This design was run with a modified .lib file in place of the original IHP SG13G2 PDK's. Gate delays, capacitances and power were changed (see the excerpt below), so these are not the results of the original IHP SG13G2. The PDK's .lef, .gds and wire RC files are unchanged.

## config.mk

```make
export PLATFORM = ihp-sg13g2
export DESIGN_NAME = ldmstm_sequencer_flat
export DESIGN_NICKNAME = d
export VERILOG_FILES = /design/src/rtl/ldmstm_sequencer_if.sv /design/src/rtl/ldmstm_sequencer.sv /design/src/flat_wrapper.sv
export SDC_FILE = /design/constraint.sdc
export NUM_CORES = 1
export LEC_CHECK = 0
export BUFFER_PORTS_ARGS = -buffer_cell sg13g2_buf_2
export CAP_MARGIN = 20
export CELL_PAD_IN_SITES_DETAIL_PLACEMENT = 1
export CELL_PAD_IN_SITES_GLOBAL_PLACEMENT = 1
export CORE_AREA = 18 18 183 203
export CTS_CLUSTER_DIAMETER = 50
export DETAILED_ROUTE_END_ITERATION = 12
export DIE_AREA = 0 0 201 221
export LIB_FILES = /design/modified/sg13g2_stdcell_typ_1p20V_25C.lib
export PLACE_DENSITY = 0.66
export SYNTH_ARGS = -nofsm -noshare
export SYNTH_HDL_FRONTEND = slang
export SYNTH_SLANG_ARGS = --single-unit
```

## constraint.sdc

```tcl
create_clock -name clk -period 6.55 [get_ports clk]
set_input_delay 0 -clock clk [delete_from_list [all_inputs] [get_ports clk]]
set_output_delay 0 -clock clk [all_outputs]
set_load 0.1 [all_outputs]
```

## src/rtl/ldmstm_sequencer_if.sv

```systemverilog
// Decode-to-Issue bus around the LDM/STM sequencer. The master side is the
// sequencer. The slave side is its environment: decode upstream, Issue downstream.
interface ldmstm_sequencer_if;
    logic        stall_1a;
    logic        flush_1a;
    logic        bubble_0a;
    logic [31:0] insn_0a;
    logic [31:0] pc_0a;
    logic        stall_0a;
    logic        bubble_1a;
    logic [31:0] insn_1a;
    logic [31:0] pc_1a;
    logic [3:0]  uop_reg_1a;
    logic [4:0]  uop_idx_1a;
    logic        uop_first_1a;
    logic        uop_last_1a;

    modport master (
        input  stall_1a, flush_1a, bubble_0a, insn_0a, pc_0a,
        output stall_0a, bubble_1a, insn_1a, pc_1a,
               uop_reg_1a, uop_idx_1a, uop_first_1a, uop_last_1a
    );

    modport slave (
        output stall_1a, flush_1a, bubble_0a, insn_0a, pc_0a,
        input  stall_0a, bubble_1a, insn_1a, pc_1a,
               uop_reg_1a, uop_idx_1a, uop_first_1a, uop_last_1a
    );
endinterface

```

## src/rtl/ldmstm_sequencer.sv

```systemverilog
// LDM/STM sequencer. It expands a block-transfer instruction into one beat per
// listed register and holds decode off until the last beat has gone out.
// Every other instruction passes through as a single beat one cycle later.
module ldmstm_sequencer #(
    parameter bit REG_ORDER_ASC = 1'b1
) (
    input  logic                 clk,
    input  logic                 rst_b,
    ldmstm_sequencer_if.master   bus
);

    typedef enum logic {IDLE, SEQ} state_t;

    state_t      state, state_n;
    logic [15:0] rem, rem_n;
    logic        bubble_q, bubble_n;
    logic [31:0] insn_q, insn_n;
    logic [31:0] pc_q, pc_n;
    logic [3:0]  reg_q, reg_n;
    logic [4:0]  idx_q, idx_n;
    logic        first_q, first_n;
    logic        last_q, last_n;

    logic        is_blk;
    logic [15:0] list;
    logic        list_multi;
    logic [3:0]  pick_list;
    logic [3:0]  pick_rem;
    logic [15:0] rem_after;

    // Register to transfer next: the lowest set bit in ascending order, or the
    // highest set bit otherwise. An empty mask gives r0.
    function automatic logic [3:0] pick(input logic [15:0] m);
        logic [3:0] r;
        r = 4'd0;
        if (REG_ORDER_ASC) begin
            for (int i = 15; i >= 0; i--)
                if (m[i]) r = 4'(i);
        end else begin
            for (int i = 0; i < 16; i++)
                if (m[i]) r = 4'(i);
        end
        return r;
    endfunction

    function automatic logic [15:0] onehot(input logic [3:0] n);
        return 16'd1 << n;
    endfunction

    assign is_blk     = !bus.bubble_0a && (bus.insn_0a[27:25] == 3'b100);
    assign list       = bus.insn_0a[15:0];
    assign list_multi = (list & (list - 16'd1)) != 16'd0;
    assign pick_list  = pick(list);
    assign pick_rem   = pick(rem);
    assign rem_after  = rem & ~onehot(pick_rem);

    // Hold decode while more beats are owed. A flush releases decode
    // immediately because it abandons the sequence.
    assign bus.stall_0a = bus.stall_1a | ((state == SEQ) & !bus.flush_1a);

    assign bus.bubble_1a    = bubble_q;
    assign bus.insn_1a      = insn_q;
    assign bus.pc_1a        = pc_q;
    assign bus.uop_reg_1a   = reg_q;
    assign bus.uop_idx_1a   = idx_q;
    assign bus.uop_first_1a = first_q;
    assign bus.uop_last_1a  = last_q;

    // Next-state and next-beat selection. Flush wins over stall. Stall freezes
    // everything. In SEQ the held instruction is already on insn_q and pc_q.
    always_comb begin
        state_n  = state;
        rem_n    = rem;
        bubble_n = bubble_q;
        insn_n   = insn_q;
        pc_n     = pc_q;
        reg_n    = reg_q;
        idx_n    = idx_q;
        first_n  = first_q;
        last_n   = last_q;
        if (bus.flush_1a) begin
            state_n  = IDLE;
            rem_n    = 16'd0;
            bubble_n = 1'b1;
        end else if (!bus.stall_1a) begin
            case (state)
                IDLE: begin
                    if (bus.bubble_0a) begin
                        bubble_n = 1'b1;
                    end else begin
                        bubble_n = 1'b0;
                        insn_n   = bus.insn_0a;
                        pc_n     = bus.pc_0a;
                        idx_n    = 5'd0;
                        first_n  = 1'b1;
                        last_n   = 1'b1;
                        reg_n    = 4'd0;
                        if (is_blk) begin
                            reg_n = pick_list;
                            if (list_multi) begin
                                last_n  = 1'b0;
                                rem_n   = list & ~onehot(pick_list);
                                state_n = SEQ;
                            end
                        end
                    end
                end
                SEQ: begin
                    bubble_n = 1'b0;
                    reg_n    = pick_rem;
                    idx_n    = idx_q + 5'd1;
                    first_n  = 1'b0;
                    rem_n    = rem_after;
                    last_n   = (rem_after == 16'd0);
                    if (rem_after == 16'd0) state_n = IDLE;
                end
                default: state_n = IDLE;
            endcase
        end
    end

    // State and output registers. Reset drops any held instruction at once.
    always_ff @(posedge clk or negedge rst_b) begin
        if (!rst_b) begin
            state    <= IDLE;
            rem      <= 16'd0;
            bubble_q <= 1'b1;
            insn_q   <= 32'd0;
            pc_q     <= 32'd0;
            reg_q    <= 4'd0;
            idx_q    <= 5'd0;
            first_q  <= 1'b0;
            last_q   <= 1'b0;
        end else begin
            state    <= state_n;
            rem      <= rem_n;
            bubble_q <= bubble_n;
            insn_q   <= insn_n;
            pc_q     <= pc_n;
            reg_q    <= reg_n;
            idx_q    <= idx_n;
            first_q  <= first_n;
            last_q   <= last_n;
        end
    end

endmodule

```

## src/flat_wrapper.sv

```systemverilog
// flat-port wrapper written by rule: the top's interface ports become plain ports
module ldmstm_sequencer_flat 
#(
    parameter bit REG_ORDER_ASC = 1'b1
)
  (clk, rst_b, bus_stall_1a, bus_flush_1a, bus_bubble_0a, bus_insn_0a, bus_pc_0a, bus_stall_0a, bus_bubble_1a, bus_insn_1a, bus_pc_1a, bus_uop_reg_1a, bus_uop_idx_1a, bus_uop_first_1a, bus_uop_last_1a);
  ldmstm_sequencer_if bus_i ();
  input  logic clk;
  input  logic rst_b;
  input wire logic [$bits(bus_i.stall_1a)-1:0] bus_stall_1a;
  input wire logic [$bits(bus_i.flush_1a)-1:0] bus_flush_1a;
  input wire logic [$bits(bus_i.bubble_0a)-1:0] bus_bubble_0a;
  input wire logic [$bits(bus_i.insn_0a)-1:0] bus_insn_0a;
  input wire logic [$bits(bus_i.pc_0a)-1:0] bus_pc_0a;
  output wire logic [$bits(bus_i.stall_0a)-1:0] bus_stall_0a;
  output wire logic [$bits(bus_i.bubble_1a)-1:0] bus_bubble_1a;
  output wire logic [$bits(bus_i.insn_1a)-1:0] bus_insn_1a;
  output wire logic [$bits(bus_i.pc_1a)-1:0] bus_pc_1a;
  output wire logic [$bits(bus_i.uop_reg_1a)-1:0] bus_uop_reg_1a;
  output wire logic [$bits(bus_i.uop_idx_1a)-1:0] bus_uop_idx_1a;
  output wire logic [$bits(bus_i.uop_first_1a)-1:0] bus_uop_first_1a;
  output wire logic [$bits(bus_i.uop_last_1a)-1:0] bus_uop_last_1a;
  assign bus_i.stall_1a = bus_stall_1a;
  assign bus_i.flush_1a = bus_flush_1a;
  assign bus_i.bubble_0a = bus_bubble_0a;
  assign bus_i.insn_0a = bus_insn_0a;
  assign bus_i.pc_0a = bus_pc_0a;
  assign bus_stall_0a = bus_i.stall_0a;
  assign bus_bubble_1a = bus_i.bubble_1a;
  assign bus_insn_1a = bus_i.insn_1a;
  assign bus_pc_1a = bus_i.pc_1a;
  assign bus_uop_reg_1a = bus_i.uop_reg_1a;
  assign bus_uop_idx_1a = bus_i.uop_idx_1a;
  assign bus_uop_first_1a = bus_i.uop_first_1a;
  assign bus_uop_last_1a = bus_i.uop_last_1a;
  ldmstm_sequencer #(.REG_ORDER_ASC(REG_ORDER_ASC)) u_core (.clk(clk), .rst_b(rst_b), .bus(bus_i));
endmodule
```

## ihp-sg13g2_excerpts/config.mk

```make
# Some lines of ihp-sg13g2/config.mk
# The design's config.mk overrides what is set with ?=.
export DONT_USE_CELLS += \
sg13g2_lgcp_1 \
sg13g2_sighold \
sg13g2_slgcp_1 \
sg13g2_dfrbp_2
export IO_PLACER_V ?= Metal2
export IO_PLACER_H ?= Metal3
export CORE_MARGIN ?= 17.5
export PLACE_DENSITY ?= 0.65
export MIN_ROUTING_LAYER    ?= Metal2
export MAX_ROUTING_LAYER    ?= Metal5
```

## ihp-sg13g2_excerpts/tech.lef

```lef
# Some lines of ihp-sg13g2/lef/sg13g2_tech.lef
LAYER Metal1
  TYPE ROUTING ;
  DIRECTION HORIZONTAL ;
  PITCH 0.42 ;
  WIDTH 0.16 ;
END Metal1
LAYER Metal2
  TYPE ROUTING ;
  DIRECTION VERTICAL ;
  PITCH 0.48 ;
  WIDTH 0.20 ;
END Metal2
LAYER Metal3
  TYPE ROUTING ;
  DIRECTION HORIZONTAL ;
  PITCH 0.42 ;
  WIDTH 0.20 ;
END Metal3
LAYER Metal4
  TYPE ROUTING ;
  DIRECTION VERTICAL ;
  PITCH 0.48 ;
  WIDTH 0.20 ;
END Metal4
LAYER Metal5
  TYPE ROUTING ;
  DIRECTION HORIZONTAL ;
  PITCH 0.42 ;
  WIDTH 0.20 ;
END Metal5
# Some lines of ihp-sg13g2/lef/sg13g2_stdcell.lef
SITE CoreSite
  CLASS CORE ;
  SIZE 0.48 BY 3.78 ;
END CoreSite
```

## ihp-sg13g2_excerpts/setRC.tcl

```tcl
# Some lines of ihp-sg13g2/setRC.tcl
# kohm/um and pF/um, for estimates until the routed wires are extracted.
set_layer_rc -layer Metal2 -resistance 2.53519E-03 -capacitance 1.69121E-04
set_layer_rc -layer Metal3 -resistance 1.54329E-03 -capacitance 1.82832E-04
set_layer_rc -layer Metal4 -resistance 6.31424E-04 -capacitance 1.66454E-04
set_layer_rc -layer Metal5 -resistance 6.84051E-04 -capacitance 8.57431E-05
set_wire_rc -signal -resistance 2.07259E-03 -capacitance 1.73072E-04
set_wire_rc -clock -resistance 2.48603E-03 -capacitance 1.44812E-04
```

## ihp-sg13g2_excerpts/modified/cells.lib

```liberty
/* Modified .lib (not the original IHP SG13G2 values) */
/* Excerpt of the modified library that the flow read. It holds, for a selection of cell families,
   the type with the most instances after synthesis of the first run. It also covers part of the
   worst setup path after synthesis of the first run. Delay tables are given for some arcs of that
   path, cut to the rows and columns near its slews and loads. Where several tables fit an arc's
   edges, the slowest sets its delay; tables that set no delay on this path are left out. The other
   tables are samples, cut to their first index points. Other cells, attributes and tables are
   omitted. */
/* /design/modified/sg13g2_stdcell_typ_1p20V_25C.lib (modified) */
library (sg13g2_stdcell_typ_1p20V_25C) {
  delay_model : table_lookup;
  capacitive_load_unit (1,pf);
  leakage_power_unit : "1pW";
  time_unit : "1ns";
  voltage_unit : "1V";
  nom_voltage : 1.2;
  power_lut_template (POWER_7x7ds1) {
    variable_1 : input_transition_time;
    variable_2 : total_output_net_capacitance;
  }
  lu_table_template (TIMING_DELAY_7x7ds1) {
    variable_1 : input_net_transition;
    variable_2 : total_output_net_capacitance;
  }
  power_lut_template (passive_POWER_7x1ds1) {
    variable_1 : input_transition_time;
  }
  cell (sg13g2_a21o_1) {
    area : 12.7008;
    pin (X) {
      direction : "output";
      function : "((A1*A2)+B1)";
      timing () {
        related_pin : "A1";
        timing_sense : positive_unate;
        timing_type : combinational;
        when : "!B1";
        cell_rise (TIMING_DELAY_7x7ds1) {
          index_1 ("0.174, 0.3294");
          index_2 ("0.001, 0.0234");
          values ( \
            "0.279872, 0.421592", \
            "0.353645, 0.498059" \
          );
        }
      }
    }
    pin (A1) {
      direction : "input";
      capacitance : 0.00288063;
      rise_capacitance : 0.00287258;
      fall_capacitance : 0.0028887;
    }
    pin (A2) {
      direction : "input";
      capacitance : 0.00297578;
      rise_capacitance : 0.00302247;
      fall_capacitance : 0.00292908;
    }
    pin (B1) {
      direction : "input";
      capacitance : 0.00278953;
      rise_capacitance : 0.00285772;
      fall_capacitance : 0.00272135;
    }
  }
  cell (sg13g2_a21oi_1) {
    area : 9.072;
    cell_leakage_power : 168.281;
    pin (Y) {
      direction : "output";
      function : "!((A1*A2)+B1)";
    }
    pin (A1) {
      direction : "input";
      capacitance : 0.00319476;
      rise_capacitance : 0.00316508;
      fall_capacitance : 0.00322444;
    }
    pin (A2) {
      direction : "input";
      capacitance : 0.00323246;
      rise_capacitance : 0.00328157;
      fall_capacitance : 0.00318335;
    }
    pin (B1) {
      direction : "input";
      capacitance : 0.00305099;
      rise_capacitance : 0.00312573;
      fall_capacitance : 0.00297626;
    }
  }
  cell (sg13g2_and2_1) {
    area : 9.072;
    cell_leakage_power : 144.491;
    pin (X) {
      direction : "output";
      function : "(A*B)";
      timing () {
        related_pin : "A";
        timing_sense : positive_unate;
        timing_type : combinational;
        cell_rise (TIMING_DELAY_7x7ds1) {
          index_1 ("0.0186, 0.0966, 0.174");
          index_2 ("0.001, 0.0234");
          values ( \
            "0.102098, 0.208026", \
            "0.15167, 0.259097", \
            "0.184201, 0.2929" \
          );
        }
      }
    }
    pin (A) {
      direction : "input";
      capacitance : 0.00272054;
      rise_capacitance : 0.00272248;
      fall_capacitance : 0.00271859;
    }
    pin (B) {
      direction : "input";
      capacitance : 0.00271365;
      rise_capacitance : 0.00277077;
      fall_capacitance : 0.00265653;
    }
  }
  cell (sg13g2_buf_1) {
    area : 7.2576;
    cell_leakage_power : 126.865;
    pin (X) {
      direction : "output";
      function : "A";
      timing () {
        related_pin : "A";
        timing_sense : positive_unate;
        timing_type : combinational;
        cell_rise (TIMING_DELAY_7x7ds1) {
          index_1 ("0.0186, 0.0966, 0.174, 0.3294, 0.6408");
          index_2 ("0.001, 0.0234, 0.039");
          values ( \
            "0.0755454, 0.175279, 0.241514", \
            "0.126121, 0.226827, 0.29317", \
            "0.157758, 0.259584, 0.325801", \
            "0.20202, 0.30811, 0.374203", \
            "0.261525, 0.378492, 0.444018" \
          );
        }
      }
    }
    pin (A) {
      direction : "input";
      capacitance : 0.00192388;
      rise_capacitance : 0.00194882;
      fall_capacitance : 0.00189894;
    }
  }
  cell (sg13g2_dfrbpq_1) {
    area : 48.9888;
    cell_leakage_power : 796.405;
    pin (Q) {
      direction : "output";
      function : "IQ";
      timing () {
        related_pin : "CLK";
        timing_sense : non_unate;
        timing_type : rising_edge;
        cell_rise (TIMING_DELAY_7x7ds1) {
          index_1 ("0.0186, 0.0966");
          index_2 ("0.001, 0.0234, 0.039");
          values ( \
            "0.292303, 0.41431, 0.495311", \
            "0.362561, 0.485643, 0.566861" \
          );
        }
      }
    }
    pin (CLK) {
      direction : "input";
      capacitance : 0.00268659;
      rise_capacitance : 0.00288027;
      fall_capacitance : 0.00246063;
      internal_power () {
        rise_power (passive_POWER_7x1ds1) {
          index_1 ("0.0186, 0.0966");
          values ( \
            "0.01889, 0.0182295" \
          );
        }
      }
    }
    pin (D) {
      direction : "input";
      capacitance : 0.00137703;
      rise_capacitance : 0.00136724;
      fall_capacitance : 0.00138683;
    }
    pin (RESET_B) {
      direction : "input";
      capacitance : 0.00493406;
      rise_capacitance : 0.00494369;
      fall_capacitance : 0.00492603;
    }
    ff (IQ,IQN) {
      clear : "RESET_B'";
      clocked_on : "CLK";
      next_state : "D";
    }
  }
  cell (sg13g2_inv_1) {
    area : 5.4432;
    cell_leakage_power : 83.1642;
    pin (Y) {
      direction : "output";
      function : "!(A)";
      timing () {
        related_pin : "A";
        timing_sense : negative_unate;
        timing_type : combinational;
        cell_fall (TIMING_DELAY_7x7ds1) {
          index_1 ("0.0966, 0.174");
          index_2 ("0.001, 0.0234");
          values ( \
            "0.0619074, 0.183846", \
            "0.0786346, 0.236956" \
          );
        }
      }
    }
    pin (A) {
      direction : "input";
      capacitance : 0.00209324;
      rise_capacitance : 0.00213102;
      fall_capacitance : 0.00205547;
    }
  }
  cell (sg13g2_mux2_1) {
    area : 18.144;
    cell_leakage_power : 231.559;
    pin (X) {
      direction : "output";
      function : "(!S*A0)+(S*A1)";
      timing () {
        related_pin : "A0";
        timing_sense : positive_unate;
        timing_type : combinational;
        cell_rise (TIMING_DELAY_7x7ds1) {
          index_1 ("0.0186, 0.0966");
          index_2 ("0.001, 0.0234");
          values ( \
            "0.132196, 0.250364", \
            "0.191621, 0.310345" \
          );
        }
      }
      internal_power () {
        related_pin : "S";
        rise_power (POWER_7x7ds1) {
          index_1 ("0.0186, 0.0966, 0.174");
          index_2 ("0.001, 0.0234, 0.039");
          values ( \
            "0.0126167, 0.0131457, 0.013184", \
            "0.0124897, 0.012992, 0.0130731", \
            "0.0124464, 0.0128502, 0.0129358" \
          );
        }
      }
    }
    pin (A0) {
      direction : "input";
      capacitance : 0.00275274;
      rise_capacitance : 0.00279478;
      fall_capacitance : 0.0027107;
    }
    pin (A1) {
      direction : "input";
      capacitance : 0.00285576;
      rise_capacitance : 0.00289763;
      fall_capacitance : 0.0028139;
    }
    pin (S) {
      direction : "input";
      capacitance : 0.00499981;
      rise_capacitance : 0.00504562;
      fall_capacitance : 0.00495399;
    }
  }
  cell (sg13g2_nand2_1) {
    area : 7.2576;
    cell_leakage_power : 77.1833;
    pin (Y) {
      direction : "output";
      function : "!(A*B)";
      timing () {
        related_pin : "A";
        timing_sense : negative_unate;
        timing_type : combinational;
        cell_rise (TIMING_DELAY_7x7ds1) {
          index_1 ("0.0186, 0.0966");
          index_2 ("0.001, 0.0234");
          values ( \
            "0.0327139, 0.125079", \
            "0.0629361, 0.186499" \
          );
        }
      }
    }
    pin (A) {
      direction : "input";
      capacitance : 0.0024819;
      rise_capacitance : 0.00251777;
      fall_capacitance : 0.00244603;
    }
    pin (B) {
      direction : "input";
      capacitance : 0.00256118;
      rise_capacitance : 0.00266259;
      fall_capacitance : 0.00245977;
    }
  }
  cell (sg13g2_nor2_1) {
    area : 7.2576;
    cell_leakage_power : 128.531;
    pin (Y) {
      direction : "output";
      function : "!(A+B)";
    }
    pin (A) {
      direction : "input";
      capacitance : 0.00231092;
      rise_capacitance : 0.00228926;
      fall_capacitance : 0.00233258;
    }
    pin (B) {
      direction : "input";
      capacitance : 0.00221849;
      rise_capacitance : 0.00227451;
      fall_capacitance : 0.00216246;
    }
  }
  cell (sg13g2_nor4_1) {
    area : 10.8864;
    pin (Y) {
      direction : "output";
      function : "!(A+B+C+D)";
      timing () {
        related_pin : "D";
        timing_sense : negative_unate;
        timing_type : combinational;
        cell_rise (TIMING_DELAY_7x7ds1) {
          index_1 ("0.0966, 0.174");
          index_2 ("0.001, 0.0234, 0.039");
          values ( \
            "0.109144, 0.417422, 0.627485", \
            "0.1308, 0.448319, 0.658203" \
          );
        }
      }
    }
    pin (A) {
      direction : "input";
      capacitance : 0.00226993;
      rise_capacitance : 0.00224382;
      fall_capacitance : 0.00229603;
    }
    pin (B) {
      direction : "input";
      capacitance : 0.00228228;
      rise_capacitance : 0.00227534;
      fall_capacitance : 0.00228921;
    }
    pin (C) {
      direction : "input";
      capacitance : 0.00225897;
      rise_capacitance : 0.00226949;
      fall_capacitance : 0.00224844;
    }
    pin (D) {
      direction : "input";
      capacitance : 0.00215277;
      rise_capacitance : 0.00222259;
      fall_capacitance : 0.00208295;
    }
  }
  cell (sg13g2_o21ai_1) {
    area : 9.072;
    cell_leakage_power : 111.443;
    pin (Y) {
      direction : "output";
      function : "!((A1+A2)*B1)";
      timing () {
        related_pin : "A2";
        timing_sense : negative_unate;
        timing_type : combinational;
        cell_fall (TIMING_DELAY_7x7ds1) {
          index_1 ("0.174, 0.3294");
          index_2 ("0.001, 0.0234, 0.039");
          values ( \
            "0.0790349, 0.207535, 0.279037", \
            "0.0948169, 0.256419, 0.336531" \
          );
        }
      }
      internal_power () {
        related_pin : "B1";
        rise_power (POWER_7x7ds1) {
          index_1 ("0.0186, 0.0966");
          index_2 ("0.001, 0.0234, 0.039");
          values ( \
            "0.00307253, 0.00400427, 0.00399044", \
            "0.00279428, 0.00357606, 0.00364676" \
          );
        }
      }
    }
    pin (A1) {
      direction : "input";
      capacitance : 0.0028321;
      rise_capacitance : 0.00290991;
      fall_capacitance : 0.00275429;
    }
    pin (A2) {
      direction : "input";
      capacitance : 0.0028061;
      rise_capacitance : 0.00296313;
      fall_capacitance : 0.00264907;
    }
    pin (B1) {
      direction : "input";
      capacitance : 0.00269609;
      rise_capacitance : 0.00277168;
      fall_capacitance : 0.0026205;
    }
  }
  cell (sg13g2_or2_1) {
    area : 9.072;
    cell_leakage_power : 112.597;
    pin (X) {
      direction : "output";
      function : "(A+B)";
    }
    pin (A) {
      direction : "input";
      capacitance : 0.00264156;
      rise_capacitance : 0.00263145;
      fall_capacitance : 0.00265166;
    }
    pin (B) {
      direction : "input";
      capacitance : 0.00245792;
      rise_capacitance : 0.00251339;
      fall_capacitance : 0.00240244;
    }
  }
  cell (sg13g2_or3_1) {
    area : 12.7008;
    pin (X) {
      direction : "output";
      function : "(A+B+C)";
      timing () {
        related_pin : "C";
        timing_sense : positive_unate;
        timing_type : combinational;
        cell_rise (TIMING_DELAY_7x7ds1) {
          index_1 ("0.0966, 0.174");
          index_2 ("0.001, 0.0234, 0.039");
          values ( \
            "0.11025, 0.190005, 0.2417", \
            "0.13735, 0.218514, 0.270487" \
          );
        }
      }
    }
    pin (A) {
      direction : "input";
      capacitance : 0.00277583;
      rise_capacitance : 0.00278715;
      fall_capacitance : 0.00276452;
    }
    pin (B) {
      direction : "input";
      capacitance : 0.00270456;
      rise_capacitance : 0.00274389;
      fall_capacitance : 0.00266524;
    }
    pin (C) {
      direction : "input";
      capacitance : 0.0025713;
      rise_capacitance : 0.00267435;
      fall_capacitance : 0.00246825;
    }
  }
  cell (sg13g2_xor2_1) {
    area : 14.5152;
    cell_leakage_power : 231.021;
    pin (X) {
      direction : "output";
      function : "(A^B)";
      timing () {
        related_pin : "A";
        timing_sense : non_unate;
        timing_type : combinational;
        cell_rise (TIMING_DELAY_7x7ds1) {
          index_1 ("0.0186, 0.0966");
          index_2 ("0.001, 0.0234");
          values ( \
            "0.0998345, 0.324134", \
            "0.148477, 0.380404" \
          );
        }
      }
    }
    pin (A) {
      direction : "input";
      capacitance : 0.00471112;
      rise_capacitance : 0.00476719;
      fall_capacitance : 0.00465504;
    }
    pin (B) {
      direction : "input";
      capacitance : 0.0042112;
      rise_capacitance : 0.00427775;
      fall_capacitance : 0.00414465;
    }
  }
}
```

Results with the modified .lib:
* The excerpt's cells in the synthesized netlist of the first run
Instances and area:
- dfrbpq_1 | number 92, total area 4507.0 µm²
- mux2_1 | number 66, total area 1197.5 µm²
- o21ai_1 | number 47, total area 426.4 µm²
- nor2_1 | number 39, total area 283.0 µm²
- a21oi_1 | number 25, total area 226.8 µm²
- buf_1 | number 25, total area 181.4 µm²
- nand2_1 | number 25, total area 181.4 µm²
- inv_1 | number 18, total area 98.0 µm²
- and2_1 | number 9, total area 81.6 µm²
- or2_1 | number 9, total area 81.6 µm²
- a21o_1 | number 8, total area 101.6 µm²
- nor4_1 | number 8, total area 87.1 µm²
- or3_1 | number 3, total area 38.1 µm²
- xor2_1 | number 1, total area 14.5 µm²
- other types (23) | number 109, total area 1347.9 µm²
- total | number 484, total area 8854.0 µm²

* Slew, load and delay along the worst setup path after synthesis of the first run
No wires, ideal clock.
Launch: kind register to register, clock arrival at the launching flip-flop 0.0000 ns
Arcs:
- dfrbpq_1 | arc CLK->Q, edges rise->rise, input transition 0.0000 ns, load 0.0020 pF, cell delay 0.2807 ns, arrival at the output 0.2807 ns
- buf_1 | arc A->X, edges rise->rise, input transition 0.0389 ns, load 0.0164 pF, cell delay 0.1574 ns, arrival at the output 0.4381 ns
- inv_1 | arc A->Y, edges rise->fall, input transition 0.1158 ns, load 0.0118 pF, cell delay 0.1290 ns, arrival at the output 0.5671 ns
- a221oi_1 | arc A2->Y, edges fall->rise, input transition 0.0928 ns, load 0.0030 pF, cell delay 0.3251 ns, arrival at the output 0.8922 ns
- o21ai_1 | arc A2->Y, edges rise->fall, input transition 0.2132 ns, load 0.0031 pF, cell delay 0.0960 ns, arrival at the output 0.9882 ns
- a221oi_1 | arc B2->Y, edges fall->rise, input transition 0.0562 ns, load 0.0037 pF, cell delay 0.2864 ns, arrival at the output 1.2746 ns
- buf_1 | arc A->X, edges rise->rise, input transition 0.2309 ns, load 0.0280 pF, cell delay 0.2970 ns, arrival at the output 1.5716 ns
- a21o_1 | arc A1->X, edges rise->rise, input transition 0.1880 ns, load 0.0034 pF, cell delay 0.3015 ns, arrival at the output 1.8731 ns
- a22oi_1 | arc B1->Y, edges rise->fall, input transition 0.0675 ns, load 0.0021 pF, cell delay 0.1188 ns, arrival at the output 1.9920 ns
- nor4_1 | arc D->Y, edges fall->rise, input transition 0.1024 ns, load 0.0027 pF, cell delay 0.1338 ns, arrival at the output 2.1258 ns
- or3_1 | arc C->X, edges rise->rise, input transition 0.1339 ns, load 0.0058 pF, cell delay 0.1404 ns, arrival at the output 2.2662 ns
- mux2_1 | arc A0->X, edges rise->rise, input transition 0.0452 ns, load 0.0014 pF, cell delay 0.1544 ns, arrival at the output 2.4206 ns
At the end point: arrival 2.4206 ns, data required time 6.2855 ns, slack 3.8649 ns

Results with the modified .lib:
==> results.txt, run 1 <==
Inst Count DP - 621
Static leakage - 1340 nW
Area growth, synth to finish - 33.6%
Max-slew headroom - 65.9%
Sequential element share of the synthesized area - 50.9%
Routed wire length per instance - 33.5 um
Maximum number of pins on one net before global-route repair - 17
First-pass GRT wire length - 35700 um
Total iterations of the first detailed-routing run - 4
Count of different cell masters after synthesis - 37
Critical path required time - 6.71 ns
Run status - finished with violations
Setup crit end kind - flop
Number of levels in the clock H-tree - 4
Number of antenna violations at the first check in global routing - 0
Number of maximum-capacitance constraint violations - 0
Remaining Overflow, GRT - 0
Data arrival time of the worst path - 3.79 ns
Total of buffers placed on input and output ports - 145
Top FF cell, synth - sg13g2_dfrbpq_1
Via total after detailed routing - 4446
Total length of routed wires - 23700 um
Core ar. - 29900 um2
Die footprint - 44400 um2
Clock tree from TritonCTS - built
WS Path Type - input port to flop
Number of gates resized after cts - 0
Clk root buf - sg13g2_buf_8
Well-tap cell count - 0
Row count - 48
Worst Tran Pin Value - 0.855 ns
Estimated wirelength of the detail-placed design - 18000 um
Insertion delay of the later-clocked pin in the worst-skew pair - 0.45 ns
Clock Pin Slew Worst Setup and Hold Paths - 0.05 ns
Gate count after technology mapping - 484
Layout cell share with drive strength beyond 1 - 26.3%
Post-Route Hold Slack - 0.0315 ns
Period Utilization, post-route - 55.4%
Non-filler cells in the finished layout - 708
Setup violation total in the final timing report - 0
Pre-CTS worst setup slack - 3.14 ns
Number of buffers on the longest clock path - 2
Launch instance of the worst min-delay path - bus_bubble_0a
Final worst path period need - 3.63 ns
Cts bufs inserted - 17
Global-route total usage across every layer - 7.14%
Die outline width - 201 um
Least setup slack across all paths after layout - 2.92 ns
Number of storage elements in the synthesis netlist - 92
Number of max-slew violations in the final report - 0
Number of nets at the end of the flow - 775
Setup slack of the most critical reg-to-reg path - 2.93 ns
Via count of the first global-routing pass - 4784
Largest fanout on the critical path - 8
Initial Util - 29.6%
Total nets after synthesis - 553
Final antenna-violating net count - 0
Cell type with the highest aggregate area in the netlist - sg13g2_dfrbpq_1
Unrepaired setup endpoints after global routing - no
Yosys warnings - 1
PwrDens - 250 nW/um2
Die Y-Extent - 221 um
Number of clock sinks seen by CTS - 92
Post-layout total power - 2.96 mW
Reg-to-reg startpoint - u_core.rem[11]
Fill count - 2042
Number of hold violations in the final report - 0
Fraction of synthesized cell area taken by the top area cell type - 50.9%
Drt first-iter violations - 238
DRC violations left - 0
Setup Skew - 0.00936 ns
Synth top area cells - sg13g2_dfrbpq_1 (51%), sg13g2_mux2_1 (14%), sg13g2_o21ai_1 (4.8%)
Pins over their fanout limit - 1
Fmax - 276 MHz
Beginning of the critical path - bus_insn_0a[0]
Startpoint types - input port
Top cell types by occurrence after synthesis - sg13g2_dfrbpq_1 (92), sg13g2_mux2_1 (66), sg13g2_o21ai_1 (47)
Peak supply drop - 3360 uV
Final antenna diode count - 0
Dominant cell by count in the synthesized netlist - sg13g2_dfrbpq_1
Avg Vias per Cell - 6.28
Weighted congestion at the end of routability-driven global placement - 0.563
Hold WC Path Type - input port to flop
Violated checks - fanout limit
Area of the mapped netlist - 8850 um2
Average size of a mapped cell - 18.3 um2
Top-level I/O count - 146
Total negative setup slack - 0 ns
cells in the final DEF, fill, tap and decap left out, types with 3 or more instances in the layout:
cell,instances
sg13g2_a21oi_1,25
sg13g2_nor4_2,3
sg13g2_nand3b_1,4
sg13g2_inv_1,18
sg13g2_dlygate4sd3_1,66
sg13g2_nor2b_1,10
sg13g2_or3_1,3
sg13g2_or2_1,9
sg13g2_nor4_1,8
sg13g2_mux2_1,66
sg13g2_buf_4,4
sg13g2_a22oi_1,6
sg13g2_nand2b_1,13
sg13g2_dfrbpq_1,92
sg13g2_buf_2,145
sg13g2_nor3_1,10
sg13g2_o21ai_1,47
sg13g2_nand4_1,6
sg13g2_buf_1,38
sg13g2_buf_16,16
sg13g2_and2_1,9
sg13g2_a221oi_1,8
sg13g2_a21oi_2,7
sg13g2_a21o_1,8
sg13g2_nor2_1,39
sg13g2_nand3_1,7
sg13g2_nand2_1,25
flip-flops by register name (all words and copies together), names as in the netlist:
signal	flops
u_core.bus.uop_reg_1a	4
u_core.state	1
u_core.bus.uop_idx_1a	5
u_core.rem	15
u_core.bus.insn_1a	32
u_core.bus.uop_last_1a	1
u_core.bus.pc_1a	32
u_core.bus.bubble_1a	1
u_core.bus.uop_first_1a	1
path summary, 6_finish.rpt:
check                                           end  cells after the start
max                                   u_core.rem[1]                     13
min                         u_core.bus.uop_first_1a                      3
max reg2reg                          u_core.rem[12]                      9
min reg2reg                u_core.bus.uop_reg_1a[2]                      2
max in group asynchronous    u_core.bus.insn_1a[24]                      6
min in group asynchronous     u_core.bus.insn_1a[9]                      2
per-stage QoR:
| step | util [%] | area [um2] |
|---|---|---|
| 2_1_floorplan | - | 8850 |
| 3_3_place_gp | 33.3 | 9940 |
| 3_5_place_dp | 33.3 | 9940 |
| 4_1_cts | 39.6 | 11800 |
| 5_1_grt | 39.6 | 11800 |
| 6_report | 39.6 | 11800 |
area by class of cell:
cell class / count / area [um2] / area share (%)
timing repair buffer: 249 / 2670 / 22.6
sequential: 92 / 4510 / 38.1
clock buffer: 21 / 807 / 6.83
inverter: 19 / 109 / 0.920
multi-input combinational: 327 / 3740 / 31.6
what timing repair did:
item                      in CTS  in global routing
hold endpoints to repair      76                  0
hold buffers                  66                  0
setup buffers                  0                  0
worst max-delay path, cell delays in order:
cell and delay [ns]:
sg13g2_dlygate4sd3_1 0.55, sg13g2_buf_2 0.17, sg13g2_buf_1 0.23, sg13g2_nor4_2 0.26, sg13g2_and2_1 0.26, sg13g2_nand4_1 0.28, sg13g2_a21oi_1 0.27, sg13g2_o21ai_1 0.10
sg13g2_a221oi_1 0.53, sg13g2_a21oi_2 0.43, sg13g2_buf_1 0.33, sg13g2_nand2b_1 0.21, sg13g2_a21oi_2 0.16
power breakdown:
group / switching (mW) / internal [mW]
registers: 0.0279 / 1.45
clock network: 0.164 / 0.753
logic: 0.346 / 0.215
cells by family (layout without fill, tap and decap cells):
group	count (synthesis)	after routing	share of synthesized area, %
AOI/OAI and AO/OA	101	101	11.7
buffers and inverters	65	289	6.89
and+or+nand+nor	157	157	16.4
muxes	68	68	14.0
xor gates and xnor gates	1	1	0.164
DFF	92	92	50.9
layer usage:
metal	vias up	global-route usage, %	share of wire (%)	wire (um)
Metal1	2206	-	-	-
Metal2	2144	18.7	57	13500
Metal3	91	10.5	40	9510
Metal4	5	0.206	2.8	656
Metal5	-	0	0.13	30
No activity file was read; power rests on OpenSTA's default activity.
==> inputs of run 2 (changes only) <==
PLACE_DENSITY = 0.68   (was 0.66)
clock period = 3.23 ns   (was 6.55 ns; I/O delays follow)
Results with the modified .lib:
==> run 2 against run 1 <==
Against the previous run: design area grew 1.0%; global-route usage up 0.14 points; combinational power is 100% higher; routed wire length is 1.6% higher; clock-buffer cell count is the same; clock power rose by 100%; die area is the same; worst hold slack got worse by 0.017 ns; total power grew 100%; the run still ends with fanout limit unresolved; first-iteration DRC count is 8.4% higher; clock skew increased by 0.0052 ns; largest power group unchanged; non-clock buffer count up 19.
==> results.txt, run 2 (synthesis results as in run 1) <==
Via total after detailed routing - 4499
Number of levels in the clock H-tree - 4
Weighted congestion at the end of routability-driven global placement - 0.559
Setup crit end kind - flop
Well-tap cell count - 0
Post-layout total power - 5.99 mW
Area growth, synth to finish - 34.9%
Setup violation total in the final timing report - 0
PwrDens - 502 nW/um2
First-pass GRT wire length - 36400 um
Row count - 48
Number of clock sinks seen by CTS - 92
Cts bufs inserted - 17
Violated checks - fanout limit
Final antenna diode count - 0
Number of nets at the end of the flow - 794
Clock Pin Slew Worst Setup and Hold Paths - 0.05 ns
Total length of routed wires - 24100 um
Global-route total usage across every layer - 7.28%
Max-slew headroom - 82.2%
Top-level I/O count - 146
Layout cell share with drive strength beyond 1 - 26.5%
Final antenna-violating net count - 0
Data arrival time of the worst path - 3.32 ns
Least setup slack across all paths after layout - 0.121 ns
Top library cells by usage in the layout, fill and taps aside - sg13g2_buf_2 (151), sg13g2_dfrbpq_1 (92), sg13g2_mux2_1 (66), sg13g2_dlygate4sd3_1 (62), sg13g2_buf_1 (55)
Peak per-stage delay on the critical path - 0.55 ns
Initial Util - 29.6%
Remaining Overflow, GRT - 0
Static leakage - 1330 nW
Number of hold violations in the final report - 0
Run status - finished with violations
Final worst path period need - 3.11 ns
DRC violations left - 0
Period Utilization, post-route - 96.2%
Fmax - 322 MHz
Hold WC Path Type - input port to flop
Worst path slowest cell - sg13g2_dlygate4sd3_1
Drt first-iter violations - 258
Number of maximum-capacitance constraint violations - 0
Insertion delay of the later-clocked pin in the worst-skew pair - 0.45 ns
Number of buffers on the longest clock path - 2
Estimated wirelength of the detail-placed design - 18300 um
Largest fanout on the critical path - 8
Total negative setup slack - 0 ns
Clock tree from TritonCTS - built
Unrepaired setup endpoints after global routing - no
Maximum number of pins on one net before global-route repair - 17
Worst Tran Pin Value - 0.446 ns
Critical path required time - 3.44 ns
WS Path Type - input port to flop
Startpoint types - input port
Core ar. - 29900 um2
Clk root buf - sg13g2_buf_8
Total of buffers placed on input and output ports - 145
Die Y-Extent - 221 um
Via count of the first global-routing pass - 4882
Die outline width - 201 um
Die footprint - 44400 um2
Total iterations of the first detailed-routing run - 4
Pins over their fanout limit - 1
Pre-CTS worst setup slack - -0.0561 ns
Routed wire length per instance - 33.1 um
Setup Skew - 0.0145 ns
Number of antenna violations at the first check in global routing - 0
Crit path cell chain - dlygate4sd3_1 -> buf_2 -> nor4_2 -> and2_1 -> and2_1 -> and4_2 -> o21ai_1 -> a221oi_1 -> buf_2 -> a21oi_2 -> buf_2 -> mux2_1 -> and2_1
Peak supply drop - 5860 uV
Number of max-slew violations in the final report - 0
Most common cell after layout, fill and taps aside - sg13g2_buf_2
Avg Vias per Cell - 6.19
[run 2: final timing paths]
path / from / slack [ns] / depth (start not counted) / to
hold / removal: bus_insn_0a[8] / 0.01 / 2 / u_core.bus.insn_1a[8]
hold reg to reg: u_core.bus.uop_reg_1a[2] / 0.52 / 2 / u_core.bus.uop_reg_1a[2]
setup / recovery: bus_insn_0a[1] / 0.12 / 13 / u_core.rem[8]
setup reg to reg: u_core.rem[14] / 0.22 / 9 / u_core.bus.uop_last_1a
min in group asynchronous: rst_b / 0.54 / 2 / u_core.bus.pc_1a[3]
max in group asynchronous: rst_b / 1.46 / 5 / u_core.bus.insn_1a[7]
[run 2: cell type report]
type	instances	area (um2)
clock buffer	21	807
inverter	19	109
fill	2058	17900
timing repair buffer	268	2780
multi-input combinational	327	3740
sequential	92	4510
[run 2: timing repair]
item / in CTS / in global routing
endpoints found under the hold margin: 69 / 1
hold buffers: 61 / 1
gates resized for setup: 0 / 3
setup buffers: 0 / 9
endpoints found under the setup margin: 0 / 16
[run 2: metrics by stage]
step           util, %  hold WS [ns]  instance area (um2)  instances
5_1_grt           40.0        0.0132                11900        727
3_3_place_gp      33.6         0.339                10100        635
4_1_cts           39.7       0.00732                11900        717
3_5_place_dp      33.6         0.341                10100        635
2_1_floorplan        -         0.181                 8850        484
6_report          40.0        0.0145                11900        727
[run 2: worst max-delay path: cells and delay by family]
family / cells / cell delay (ns)
AND/OR/NAND/NOR: 5 / 1.36
buffers and inverters: 4 / 1.22
AO/OA/AOI/OAI: 3 / 0.48
multiplexers: 1 / 0.27
[run 2: power by group]
group          switching, mW  internal (mW)
Clock                  0.326           1.53
Combinational          0.708          0.439
Sequential            0.0549           2.94
[run 2: metal layers]
layer   wire length, um  share of wire (%)  global-route usage (%)
Metal2            13700                 57                    19.1
Metal3             9770                 41                    10.8
Metal4              575                2.4                  0.0884
Metal5                0                  0                       0
